<file path="src/rtl/adc_capture_ctrl.sv">
// ADC capture controller: pre/post-trigger ring capture into a BRAM and
// ordered readout starting at the oldest pre-trigger word.
//
// Parameters:
//   ADDR_W  - buffer address width, DEPTH = 2**ADDR_W words of 64 bits
//   PRE_LEN - pre-trigger words kept ahead of the trigger (1..DEPTH-2)
// Ports:
//   i_125clk, i_reset      - clock, synchronous active-high reset
//   i_data, i_data_valid   - incoming ADC words
//   i_arm, i_trig, i_abort - capture control
//   i_rd_start, i_rd_ready - readout control
//   o_wren/o_wraddress/o_wrdata - BRAM write port (registered)
//   o_rdaddress            - BRAM read address
//   o_rd_valid, o_rd_last  - BRAM q valid / final word
//   o_busy, o_done         - status
//   o_trig_addr            - buffer address of the trigger word
// Build option: define ADC_CAPTURE_AUTOREARM_EN to restart capture
// immediately after a completed readout instead of returning to IDLE.

module adc_capture_ctrl #(
    parameter int ADDR_W  = 8,
    parameter int PRE_LEN = 64
) (
    input  logic              i_125clk,
    input  logic              i_reset,
    input  logic [63:0]       i_data,
    input  logic              i_data_valid,
    input  logic              i_arm,
    input  logic              i_trig,
    input  logic              i_abort,
    input  logic              i_rd_start,
    input  logic              i_rd_ready,
    output logic              o_wren,
    output logic [ADDR_W-1:0] o_wraddress,
    output logic [63:0]       o_wrdata,
    output logic [ADDR_W-1:0] o_rdaddress,
    output logic              o_rd_valid,
    output logic              o_rd_last,
    output logic              o_busy,
    output logic              o_done,
    output logic [ADDR_W-1:0] o_trig_addr
);

    localparam int DEPTH = 1 << ADDR_W;
    localparam int CW    = ADDR_W + 1;

    localparam logic [CW-1:0]     C_ONE     = CW'(1);
    localparam logic [CW-1:0]     PRE_LAST  = CW'(PRE_LEN - 1);
    localparam logic [CW-1:0]     POST_LAST = CW'(DEPTH - PRE_LEN - 1);
    localparam logic [CW-1:0]     RD_LAST   = CW'(DEPTH - 1);
    localparam logic [ADDR_W-1:0] A_ONE     = ADDR_W'(1);
    localparam logic [ADDR_W-1:0] PRE_A     = ADDR_W'(PRE_LEN);

    typedef enum logic [2:0] {
        S_IDLE,
        S_PREFILL,
        S_WAIT_TRIG,
        S_POST,
        S_DONE,
        S_READ
    } state_t;

    state_t            state_q, state_d;
    logic [ADDR_W-1:0] wr_ptr_q, wr_ptr_d;
    logic [CW-1:0]     cnt_q, cnt_d;
    logic [ADDR_W-1:0] trig_q, trig_d;
    logic [ADDR_W-1:0] rd_addr_q, rd_addr_d;
    logic [CW-1:0]     rd_cnt_q, rd_cnt_d;
    logic              wren_q, wren_d;
    logic [ADDR_W-1:0] wraddr_q, wraddr_d;
    logic [63:0]       wrdata_q, wrdata_d;
    logic              rd_valid_q, rd_valid_d;
    logic              rd_last_q, rd_last_d;
    logic              capturing;

    assign capturing = (state_q == S_PREFILL) ||
                       (state_q == S_WAIT_TRIG) ||
                       (state_q == S_POST);

    always_ff @(posedge i_125clk) begin
        if (i_reset) begin
            state_q    <= S_IDLE;
            wr_ptr_q   <= '0;
            cnt_q      <= '0;
            trig_q     <= '0;
            rd_addr_q  <= '0;
            rd_cnt_q   <= '0;
            wren_q     <= 1'b0;
            wraddr_q   <= '0;
            wrdata_q   <= '0;
            rd_valid_q <= 1'b0;
            rd_last_q  <= 1'b0;
        end else begin
            state_q    <= state_d;
            wr_ptr_q   <= wr_ptr_d;
            cnt_q      <= cnt_d;
            trig_q     <= trig_d;
            rd_addr_q  <= rd_addr_d;
            rd_cnt_q   <= rd_cnt_d;
            wren_q     <= wren_d;
            wraddr_q   <= wraddr_d;
            wrdata_q   <= wrdata_d;
            rd_valid_q <= rd_valid_d;
            rd_last_q  <= rd_last_d;
        end
    end

    always_comb begin
        state_d    = state_q;
        wr_ptr_d   = wr_ptr_q;
        cnt_d      = cnt_q;
        trig_d     = trig_q;
        rd_addr_d  = rd_addr_q;
        rd_cnt_d   = rd_cnt_q;
        wren_d     = 1'b0;
        wraddr_d   = wraddr_q;
        wrdata_d   = wrdata_q;
        rd_valid_d = 1'b0;
        rd_last_d  = 1'b0;

        if (i_abort) begin
            // Strobes already default to 0, so only the state moves.
            state_d = S_IDLE;
        end else begin
            if (capturing && i_data_valid) begin
                wren_d   = 1'b1;
                wraddr_d = wr_ptr_q;
                wrdata_d = i_data;
                wr_ptr_d = wr_ptr_q + A_ONE;
            end

            unique case (state_q)
                S_IDLE: begin
                    if (i_arm) begin
                        wr_ptr_d = '0;
                        cnt_d    = '0;
                        state_d  = S_PREFILL;
                    end
                end
                S_PREFILL: begin
                    if (i_data_valid) begin
                        cnt_d = cnt_q + C_ONE;
                        if (cnt_q == PRE_LAST) begin
                            state_d = S_WAIT_TRIG;
                        end
                    end
                end
                S_WAIT_TRIG: begin
                    // The trigger word itself is the first post word.
                    if (i_data_valid && i_trig) begin
                        trig_d  = wr_ptr_q;
                        cnt_d   = C_ONE;
                        state_d = S_POST;
                    end
                end
                S_POST: begin
                    if (i_data_valid) begin
                        cnt_d = cnt_q + C_ONE;
                        if (cnt_q == POST_LAST) begin
                            state_d = S_DONE;
                        end
                    end
                end
                S_DONE: begin
                    if (i_rd_start) begin
                        // Oldest retained word sits PRE_LEN below the trigger.
                        rd_addr_d = trig_q - PRE_A;
                        rd_cnt_d  = '0;
                        state_d   = S_READ;
                    end
                end
                S_READ: begin
                    if (i_rd_ready) begin
                        rd_valid_d = 1'b1;
                        rd_addr_d  = rd_addr_q + A_ONE;
                        rd_cnt_d   = rd_cnt_q + C_ONE;
                        if (rd_cnt_q == RD_LAST) begin
                            rd_last_d = 1'b1;
`ifdef ADC_CAPTURE_AUTOREARM_EN
                            wr_ptr_d  = '0;
                            cnt_d     = '0;
                            state_d   = S_PREFILL;
`else
                            state_d   = S_IDLE;
`endif
                        end
                    end
                end
                default: state_d = S_IDLE;
            endcase
        end
    end

    assign o_wren      = wren_q;
    assign o_wraddress = wraddr_q;
    assign o_wrdata    = wrdata_q;
    assign o_rdaddress = rd_addr_q;
    assign o_rd_valid  = rd_valid_q;
    assign o_rd_last   = rd_last_q;
    assign o_trig_addr = trig_q;
    assign o_busy      = capturing || (state_q == S_READ);
    assign o_done      = (state_q == S_DONE);

endmodule

</file>
<file path="config.mk">
export PLATFORM = ihp-sg13g2
export DESIGN_NAME = adc_capture_ctrl
export DESIGN_NICKNAME = d
export VERILOG_FILES = /design/src/rtl/adc_capture_ctrl.sv
export SDC_FILE = /design/constraint.sdc
export NUM_CORES = 1
export LEC_CHECK = 0
export BUFFER_PORTS_ARGS = -buffer_cell sg13g2_buf_2
export CORE_MARGIN = 22
export CORE_UTILIZATION = 40
export CTS_BUF_LIST = sg13g2_buf_4 sg13g2_buf_8 sg13g2_buf_16
export CTS_CLUSTER_DIAMETER = 100
export CTS_CLUSTER_SIZE = 4
export DETAILED_ROUTE_END_ITERATION = 16
export PLACE_DENSITY = 0.63
export SLEW_MARGIN = 20
export SYNTH_ARGS = -nofsm -noshare
export SYNTH_HDL_FRONTEND = slang
export SYNTH_SLANG_ARGS = --single-unit
</file>
<file path="constraint.sdc">
create_clock -name i_125clk -period 3 [get_ports i_125clk]
set_input_delay 0.6 -clock i_125clk [delete_from_list [all_inputs] [get_ports i_125clk]]
set_output_delay 0.6 -clock i_125clk [all_outputs]
set_load 0.005 [all_outputs]
</file>
### Yosys cells after proc, flatten, opt, wreduce, memory -nomap -nowiden

Cells that the tools add are included.

* register bits: 120
* input bits: 72
* output and inout port bits: 93

* add/subtract/negate cells: 5
* equality and inequality tests: 18
* multiplexer cells: 26
* bitwise gates (word level): 3
* reductions and logical operators: 17

Operator list (count)
* 9-bit 2-to-1 mux: 5
* 8-bit 2-to-1 mux: 5
* 3-bit 2-to-1 mux: 9
* 9-bit one-hot mux with 3 select lines: 1
* 9-bit by 1-bit adder with 9-bit output, second input constant: 2
* 9-bit by 8-bit == test with 1-bit output, second input constant: 2
* 3-bit one-hot mux with 6 select lines: 1
* 9-bit one-hot mux with 2 select lines: 1
* 8-bit by 1-bit adder with 8-bit output, second input constant: 2
* 8-bit one-hot mux with 2 select lines: 1
* 2-bit != test, second input constant: 6
* 9-bit by 6-bit == test with 1-bit output, second input constant: 1
* 9-bit AND reduction: 1
* 2-bit by 1-bit != test with 1-bit output, second input constant: 4
* 8-bit by 7-bit subtractor with 8-bit output, second input constant: 1
* 3-bit by 2-bit == test with 1-bit output, second input constant: 2
* 3-bit == test, second input constant: 2
* 5-bit AND reduction: 1
* 4-bit AND reduction: 1
* 2-bit OR reduction: 2
* 4-bit OR reduction: 1
* 3-bit by 1-bit == test with 1-bit output, second input constant: 1
* 3-bit logical NOT: 1
* 1-bit logical OR: 3
* other kinds (8): 13

### Logic depth before layout (Yosys ltp)

Gate-level depths: netlist (run 1).

* word-level depth: 7
* gate-level depth with buffers: 8
* depth with buffers taken out: 5

### Worst setup path before layout (run 1)

No wires, ideal clock.

* path type: input-to-reg
* start: input i_abort
* end: register wr_ptr_q[6]
* data arrival time: 1380 ps
* required time: 2880 ps
* setup slack: 1500 ps
* cell stages on the path: 6
* path buffers: 1
* cell sequence: or2_2 buf_8 nor4_2 nand4_1 xor2_1 nor2_2

RTL lines
* from (decl): RTL line 30 `input logic i_abort,`
* to (signal assigned): RTL line 95 `wr_ptr_q <= wr_ptr_d;`
* to (decl): RTL line 64 `logic [ADDR_W-1:0] wr_ptr_q, wr_ptr_d;`

### Worst setup path in the final report (run 1)

* start: input i_abort
* end: register wrdata_q[13] (netlist: o_wrdata[13])

* longest elaborated chain between the ends: 2

Ends and longest elaborated chain
* 1-bit NOT (no source line)
* 2-bit AND reduction (no source line)
* to (signal assigned): RTL line 102 `wrdata_q <= wrdata_d;`
* to (decl): RTL line 71 `logic [63:0] wrdata_q, wrdata_d;`

No other way between the ends.
A chain may end at the register's enable or synchronous reset.

==> impl_results.md, run 1 <==
- Status: complete, but fails checks
- Failing checks: fanout limit
- Max Fclk: 585 MHz
- Slew HR: 0.809
- Internal power: approximately 0.0038 W
- Commonest register cell after synthesis: dfrbpq_1
- PwrDens: 317 mW/mm^2
- Starting density of the core: 0.407
- Part of the cycle the worst path needs: 0.570
- WL Metal3: roughly 10,000 um
- Worst Slack Setup Final: around 1.3 ns
- Area grow syn2layout: 37.1%
- Mapped Area: 0.0104 mm^2
- CP Class: in -> reg
- Synth warnings: 1
- Initial antenna violation count: 0
- Detailed Route WL: between 20,000 and 25,000 um
- Die area: 0.0421 mm^2
- Clock sink count: 120
- Count of filler cells inserted in the layout: between 1,000 and 1,500
- Clk network pwr share: 0.487
- Hold buffers post-CTS: 0
- Final core utilization: 0.558
- Die width: 205 um
- TritonCTS clock tree: built
- Final setup violation count: 0
- Reg clk slew, reported paths: ~0.02 ns
- Pins over their fanout limit: 1
- GP Congestion: slightly below 0.6
- Synth Register Bits: 120
- Proportion of layout cells with a drive suffix above 1: 0.228
- Largest net degree at the start of global routing: 17
- Routed length per instance: 22.9 um
- Sequential share of power: 0.486
- DRT Pass-1 Iters: 4
- Synth unique cells: 33
- Worst EP arrival: ~1.9 ns
- Layout Skew: between 0.004 and 0.005 ns
- I/O pin cnt: roughly 170
- GRT Residual Overflow: 0
- Critical Path Sink Type: register
- CTS buffer count: 49
- Unrepaired setup endpoints after global routing: no
- CTS root buffer: buf_8
- Clock tree buffer depth: 3
- Vias in the first global route: around 5,300
- Wire length on Metal4: 140 um
- Detail Route Antenna Nets: 0
- Reg area: around 0.0059 mm^2
- First-pass GRT wire length: 34,500 um
- Buffers added on ports: roughly 160
- Vias: 4,937
- Synthesized area per cell: between 15 and 20 um^2
- Max H-tree Level: 5
- Net switching power: ~0.00069 W
- Hold Slack: between 0.2 and 0.3 ns
- Worst-skew pair later-pin latency: ~0.36 ns
- Critical Path RT: about 3.2 ns
- Peak supply drop: between 7 and 8 mV
- # resized after CTS: 0
- DRT iter0 DRCs: 207
- Crit path max fanout: 8
- Static Leakage: between 700 and 800 nW
- Residual DRC: 0
- Worst-Margin Slew: about 0.48 ns
- Setup Fix Bufs, Post-CTS: 0
- Number of diodes: 0
- Final Hold Vio Count: 0
- Tap Cells: 0
- Hold crit path type: reg -> reg
- DP Wirelength: 17,500 um
- MaxCap Viol Count: 0
- Row cnt: 42
- DIE HEIGHT: around 200 um
- Logic pwr share: 0.027
- Sw frac: 0.153
- Startpoint Class: input pin
- Pre-CTS setup slack: between 0.8 and 0.9 ns
- Syn Inst Count: about 630
- Core Footprint: roughly 0.026 mm^2
- Pins over their slew limit: 0
- Tot GR Track Use: 0.0719
- Sequential area share after synthesis: 0.566
- WL Metal2: ~12,000 um
- Nets: 1,044
- Period minus WS final: roughly 1.7 ns
- Via/cell ratio: between 5 and 6
- Post-route setup TNS: 0 ns
- Multi-input logic area: 0.00401 mm^2
[kinds of logic after synthesis]
group	count (synthesis)	synth area share
compound gates	135	0.122
flops	120	0.566
other cells	1	0.000699
buf+inv	59	0.0475
mux	3	0.00524
simple gates	298	0.237
xor+xnor	16	0.0224
[through the flow]
step,area [um^2],total power [W],cells
5_1_grt,14200,0.00464,978
3_5_place_dp,12700,0.00233,921
6_report,14200,0.00451,978
4_1_cts,14200,0.00454,978
3_3_place_gp,12700,0.00233,921
2_1_floorplan,11300,0.00227,751
[layer usage]
metal	track usage	share of wire
Metal5	0	0
Metal4	0	0.0063
Metal3	0.122	0.47
Metal2	0.170	0.53
[registers in the layout, indices dropped and copies added (netlist names)]
signal,count
o_wrdata,64
cnt_q,9
rd_cnt_q,9
o_rdaddress,8
o_trig_addr,8
o_wraddress,8
wr_ptr_q,8
state_q,3
o_rd_last,1
o_rd_valid,1
o_wren,1
[layout by cell type (no fill, tap or decap), types with 2 or more instances in the layout]
cell        n
nand2_1   170
buf_2     165
dfrbpq_1  120
tiehi     120
a21oi_1    98
buf_1      52
nor2_1     34
buf_8      33
o21ai_1    24
inv_1      20
nand2b_1   17
buf_16     16
nor3_1     14
nand3_1     9
xnor2_1     8
xor2_1      8
nand4_1     8
and2_1      8
nor2b_1     7
a21o_1      6
a22oi_1     6
nor4_1      6
nor2_2      5
nand3b_1    5
and3_1      4
and4_1      3
mux2_1      3
or2_2       2
nor4_2      2
or3_1       2
[cell usage after synthesis (all sizes together) (3+ instances only)]
cell	count	area, um^2
mux2	3	54.4
o21ai	24	218
and4	3	43.5
nor3	14	127
xnor2	8	116
buf	47	428
inv	12	65.3
and2	8	72.6
a21o	6	76.2
nand3	9	81.6
nand3b	5	63.5
nor4	8	109
or2	3	30.8
a21oi	98	889
dfrbpq	120	5880
nand4	8	87.1
nor2b	7	63.5
nand2	170	1230
xor2	8	116
nor2	39	301
a22oi	6	65.1
nand2b	17	154
and3	4	50.8
[critical path, stage by stage]
cell     delay [ns]
buf_2          0.08
or2_2          0.18
nor3_1         0.39
buf_1          0.21
buf_1          0.13
buf_1          0.18
nand2_1        0.10
a21oi_1        0.07
[power by group through the flow]
stage,combinational [W],sequential (W),clock (W)
final,0.000120,0.00219,0.00220
after global routing,0.000136,0.00219,0.00231
after CTS,0.000119,0.00219,0.00223
after detailed placement,0.000118,0.00221,0
after global placement,0.000119,0.00221,0
after floorplan,0.0000623,0.00221,0
[worst paths after layout]
kind	start	end	slack (ns)	cells past startpoint
setup / recovery	i_abort	o_wrdata[13]	1.29	8
hold / removal	o_wrdata[7]	o_wrdata[7]	0.29	2
setup reg to reg	state_q[2]	o_wrdata[13]	1.37	7
hold reg to reg	o_wrdata[7]	o_wrdata[7]	0.29	2
[layout make-up]
| cell class | count | share of cell area |
|---|---|---|
| clock buffers | 49 | 0.106 |
| inverters | 12 | 0.00459 |
| flip-flops and latches | 120 | 0.413 |
| repair buffers | 217 | 0.132 |
| multi-input cells | 452 | 0.281 |
| tie cells | 120 | 0.0611 |
| clock inverters | 8 | 0.00306 |
Note: power is estimated with default switching activity, not from simulation.
==> run 2, diff against run 1 <==
--- a/config.mk
+++ b/config.mk
@@ -12,7 +12,7 @@
 export CTS_CLUSTER_DIAMETER = 100
 export CTS_CLUSTER_SIZE = 4
 export DETAILED_ROUTE_END_ITERATION = 16
-export PLACE_DENSITY = 0.63
+export PLACE_DENSITY = 0.65
 export SLEW_MARGIN = 20
 export SYNTH_ARGS = -nofsm -noshare
 export SYNTH_HDL_FRONTEND = slang
==> constraint.sdc (replaced) <==
create_clock -name i_125clk -period 1.4 [get_ports i_125clk]
set_input_delay 0.28 -clock i_125clk [delete_from_list [all_inputs] [get_ports i_125clk]]
set_output_delay 0.28 -clock i_125clk [all_outputs]
set_load 0.005 [all_outputs]
==> impl_results.md, run 2 (synthesis results as in run 1) <==
- Buffers added on ports: approximately 160
- First-pass GRT wire length: between 30,000 and 40,000 um
- Buf+Inv Stages, Crit Path: 2
- Proportion of layout cells with a drive suffix above 1: 0.246
- Detailed Route WL: roughly 23,000 um
- Detail Route Antenna Nets: 0
- Peak supply drop: roughly 8.5 mV
- DRT Pass-1 Iters: 4
- Reg clk slew, reported paths: 0.02 ns
- Number of diodes: 0
- Hold crit path type: in -> reg
- Cell Chain, Critical Path: buf_2 -> nand2b_1 -> nand2_1 -> buf_2
- GRT Residual Overflow: 0
- Worst EP arrival: between 1 and 1.5 ns
- Startpoint Class: register
- Count of filler cells inserted in the layout: between 1,000 and 1,500
- Clock tree buffer depth: 3
- WL Metal3: 10,700 um
- Critical Path Sink Type: primary output
- WL Metal2: 12,200 um
- Hold path endpoint: o_wrdata[18]
- CP Class: reg -> out
- Crit path max fanout: 8
- Status: complete, but fails checks
- Clock sink count: between 100 and 150
- CTS buffer count: 49
- Placed Cells: just over 900
- I/O pin cnt: 165
- DIE HEIGHT: slightly above 200 um
- Slew HR: 0.907
- Tap Cells: 0
- DP Wirelength: around 18,000 um
- Final non-filler cell total: between 900 and 1,000
- Via/cell ratio: 5.09
- R2R Path End: o_wrdata[39]
- Worst-Margin Slew: 0.234 ns
- Routed length per instance: 23.1 um
- Final setup violation count: 0
- Largest net degree at the start of global routing: 17
- PwrDens: 669 mW/mm^2
- Reg2Reg Launch Point: state_q[0]
- Worst reg-to-reg setup slack: ~0.13 ns
- Static Leakage: 774 nW
- Area grow syn2layout: 39.6%
- Die width: around 210 um
- Worst-skew pair later-pin latency: around 0.37 ns
- CTS root buffer: buf_8
- Pins over their slew limit: 0
- Core Footprint: 0.0255 mm^2
- Row cnt: 42
- Vias in the first global route: roughly 5,300
- Initial antenna violation count: 0
- Final core utilization: 0.568
- Vias: slightly above 5,000
- Failing checks: fanout limit
- Design Power: a little under 0.01 W
- Final Hold Vio Count: 0
- Most common cell on crit path: buf_2
- MaxCap Viol Count: 0
- GP Congestion: roughly 0.60
- Post-route setup TNS: 0 ns
- Most common cell after layout, fill and taps aside: buf_2
- Pins over their fanout limit: 1
- R2R cell count: 7
- DRT iter0 DRCs: between 150 and 200
- Wire length on Metal4: 108 um
- Critical path's top delay family: flip-flops
- TritonCTS clock tree: built
- Layout Skew: roughly 0.0055 ns
- Part of the cycle the worst path needs: 0.942
- Cells on Worst Hold Path: 3
- Max H-tree Level: 5
- Nets: roughly 1,100
- CP max stage cell: dfrbpq_1
- Max reg flops: 64
- Unrepaired setup endpoints after global routing: yes
- Commonest cells after routing, fill and taps aside: buf_2 (177), nand2_1 (170), dfrbpq_1 (120), tiehi (120), a21oi_1 (98)
- Tot GR Track Use: 0.0743
- Residual DRC: 0
- Max stage delay on crit path: slightly below 0.3 ns
- Die area: 0.0421 mm^2
- Period minus WS final: ~1.3 ns
- Critical Path RT: 1.12 ns
- Starting density of the core: 0.407
- Hold Crit Start: i_data[18]
- Max Fclk: 759 MHz
## run 2: cell count changes in the layout (fill, tap and decap cells not counted), sizes merged
cell | previous run | this run
buf | 266 | 282
## run 2: metrics by stage
step	cell area, um^2	hold WS [ns]	setup slack, ns
global placement	12900	0.284	0.0682
finish	14500	0.0879	0.0818
CTS	14500	0.0578	0.000430
detailed placement	12900	0.290	0.0605
floorplan	11300	0.280	0.220
global route	14500	0.0625	-0.00718
## run 2: report_power, final
part	total (W)	internal (W)	switching [W]
clock	0.00473	0.00340	0.00133
sequential	0.00470	0.00469	0.0000125
combinational	0.000274	0.000115	0.000158
## run 2: layer usage
layer | share of wire | track usage | vias to the layer above
Metal5 | 0 | 0 | -
Metal4 | 0.0047 | 0 | 0
Metal3 | 0.47 | 0.125 | 34
Metal2 | 0.53 | 0.178 | 2234
Metal1 | - | - | 2795
## run 2: worst max-delay path by stage
stage               startpoint           end  slack [ns]  depth (start not counted)
floorplan              i_abort   wr_ptr_q[6]        0.22                          6
global placement       i_abort  o_wrdata[42]        0.07                          7
detailed placement     i_abort  o_wrdata[28]        0.06                          7
CTS                 state_q[1]        o_done      0.0004                          4
global route        state_q[0]        o_busy      -0.007                          4
finish              state_q[0]        o_busy        0.08                          4
## run 2: worst min-delay path: stages
cell,delay (ns)
buf_2,0.06
nand2_1,0.03
a21oi_1,0.05
## run 2: repair_timing
action | CTS | global route
setup buffers | 0 | 3
gates resized for setup | 0 | 4
hold buffers | 0 | 0
setup endpoints to repair | 0 | 4
## run 2: area by class of cell
type                            count  area, um^2  share of cell area
Clock buffer                       49        1500               0.104
Inverter                           12        65.3             0.00451
Sequential cell                   120        5880               0.405
Tie cell                          120         871              0.0601
Clock inverter                      8        43.5             0.00300
Multi-Input combinational cell    452        4010               0.277
Timing Repair Buffer              233        2120               0.146
==> run 3, diff against run 2 <==
--- a/config.mk
+++ b/config.mk
@@ -5,8 +5,8 @@
 export SDC_FILE = /design/constraint.sdc
 export NUM_CORES = 1
 export LEC_CHECK = 0
-export BUFFER_PORTS_ARGS = -buffer_cell sg13g2_buf_2
-export CORE_MARGIN = 22
+export BUFFER_PORTS_ARGS = -buffer_cell sg13g2_buf_1
+export CORE_MARGIN = 35
 export CORE_UTILIZATION = 40
 export CTS_BUF_LIST = sg13g2_buf_4 sg13g2_buf_8 sg13g2_buf_16
 export CTS_CLUSTER_DIAMETER = 100
==> impl_results.md, run 3 (synthesis results as in run 1) <==
- Status: complete, but fails checks
- Failing checks: fanout limit
- CTS buffer count: 49
- GP Congestion: approximately 0.58
- Via/cell ratio: between 5 and 6
- TritonCTS clock tree: built
- Period minus WS final: approximately 1.3 ns
- Tap Cells: 0
- Unrepaired setup endpoints after global routing: no
- CP Class: reg -> out
- Sequential share of power: 0.485
- Worst-skew pair later-pin latency: about 0.37 ns
- DIE HEIGHT: roughly 230 um
- Detail Route Antenna Nets: 0
- Die area: 0.0534 mm^2
- GRT Residual Overflow: 0
- Logic pwr share: 0.025
- Startpoint Class: register
- Buffers added on ports: between 150 and 200
- Critical Path Sink Type: primary output
- Routed length per instance: between 20 and 25 um
- Final core utilization: 0.570
- Vias in the first global route: just over 5,000
- Post-route setup TNS: 0 ns
- First-pass GRT wire length: between 30,000 and 40,000 um
- Nets: approximately 1,100
- Number of diodes: 0
- DRT iter0 DRCs: between 200 and 250
- Reg clk slew, reported paths: approximately 0.030 ns
- Tot GR Track Use: 0.0612
- Largest net degree at the start of global routing: 17
- Vias: approximately 5,000
- Final setup violation count: 0
- Final Hold Vio Count: 0
- Layout Skew: about 0.007 ns
- Peak supply drop: around 11 mV
- Internal power: approximately 0.0082 W
- Max H-tree Level: 5
- Area grow syn2layout: 36.7%
- I/O pin cnt: ~170
- Slew HR: 0.878
- Crit path from: state_q[2]
- Residual DRC: 0
- DP Wirelength: 20,000 um
- CTS root buffer: buf_8
- Detailed Route WL: 24,800 um
- Most common cell after layout, fill and taps aside: buf_1
- PwrDens: around 680 mW/mm^2
- Clk network pwr share: 0.489
- Sw frac: 0.156
- Starting density of the core: 0.417
- Static Leakage: approximately 740 nW
- Proportion of layout cells with a drive suffix above 1: 0.0813
- Hold Crit Start: i_data[58]
- Pins over their fanout limit: 1
- Max reg flops: 64
- Pins over their slew limit: 0
- Crit path max fanout: 8
- MaxCap Viol Count: 0
- DRT Pass-1 Iters: 4
- Hold buffers post-CTS: 0
- Max Fclk: roughly 770 MHz
- Commonest cells after routing, fill and taps aside: buf_1 (213), nand2_1 (170), tiehi (120)
- Die width: 231 um
- Worst-Margin Slew: a little over 0.3 ns
- Critical Path RT: 1.12 ns
- Clock tree buffer depth: 3
- Row cnt: a little over 40
- Reg2Reg Launch Point: state_q[2]
- Initial antenna violation count: 0
- Clock sink count: 120
- Hold crit path type: in -> reg
- Core Footprint: 0.0249 mm^2
- Net switching power: roughly 0.0015 W
- Worst EP arrival: 1.02 ns
- Part of the cycle the worst path needs: 0.930
[run 3: changes by cell type in the layout (fill, tap and decap cells not counted)]
cell / before / now
buf_1: 47 / 213
buf_2: 177 / 13
buf_4: 4 / 5
buf_8: 38 / 37
dfrbpq_1: 120 / 119
dfrbpq_2: 0 / 1
nand2b_1: 16 / 17
nand2b_2: 1 / 0
[run 3: worst paths after layout]
| path | endpoint | slack (ns) | cells after the start |
|---|---|---|---|
| max | o_busy | 0.1 | 4 |
| min reg2reg | o_wrdata[36] | 0.29 | 2 |
| min | o_wrdata[58] | 0.08 | 3 |
| max reg2reg | o_wrdata[63] | 0.16 | 6 |
[run 3: final cells by class]
cell class                      instances  area, um^2
Inverter                               12        65.3
Tie cell                              120         871
Clock inverter                          8        43.5
Clock buffer                           49        1500
Multi-Input combinational cell        452        4010
Sequential cell                       120        5880
Fill cell                            1412       10700
Timing Repair Buffer                  235        1830
[run 3: what timing repair did]
| action | 4_1_cts | 5_1_grt |
|---|---|---|
| setup buffers | 1 | 0 |
| endpoints found under the setup margin | 1 | 1 |
| hold endpoints to repair | 0 | 0 |
| gates resized for setup | 0 | 1 |
| gates cloned | 0 | 0 |
[run 3: power groups by stage]
stage               logic [W]  clock network [W]  registers, W
floorplan            0.000133                  0       0.00473
global placement     0.000242                  0       0.00473
detailed placement   0.000242                  0       0.00474
CTS                  0.000244            0.00480       0.00470
global route         0.000280            0.00499       0.00470
finish               0.000246            0.00474       0.00470
[run 3: through the flow]
| step | total power (W) | setup slack (ns) | area, um^2 | hold WS (ns) | std cells |
|---|---|---|---|---|---|
| finish | 0.00968 | 0.0980 | 14200 | 0.0765 | 996 |
| global route | 0.00997 | 0.00273 | 14200 | 0.0430 | 996 |
| floorplan | 0.00487 | 0.220 | 11300 | 0.280 | 751 |
| global placement | 0.00498 | 0.0125 | 12600 | 0.281 | 938 |
| CTS | 0.00974 | 0.0567 | 14200 | 0.0378 | 996 |
| detailed placement | 0.00498 | 0.0104 | 12600 | 0.288 | 938 |
[run 3: layer usage]
metal | GRT usage | routed length (um) | part of all wire | vias up
Metal5 | 0 | 0 | 0 | -
Metal4 | 0 | 137 | 0.0055 | 0
Metal3 | 0.104 | 11600 | 0.47 | 48
Metal2 | 0.144 | 13100 | 0.53 | 2226
Metal1 | - | - | - | 2804
[run 3: critical path, cell delays in order, from the launching register on]
cell	delay, ns
dfrbpq_1	0.25
buf_1	0.14
nand2b_1	0.13
nand2_1	0.06
buf_1	0.09
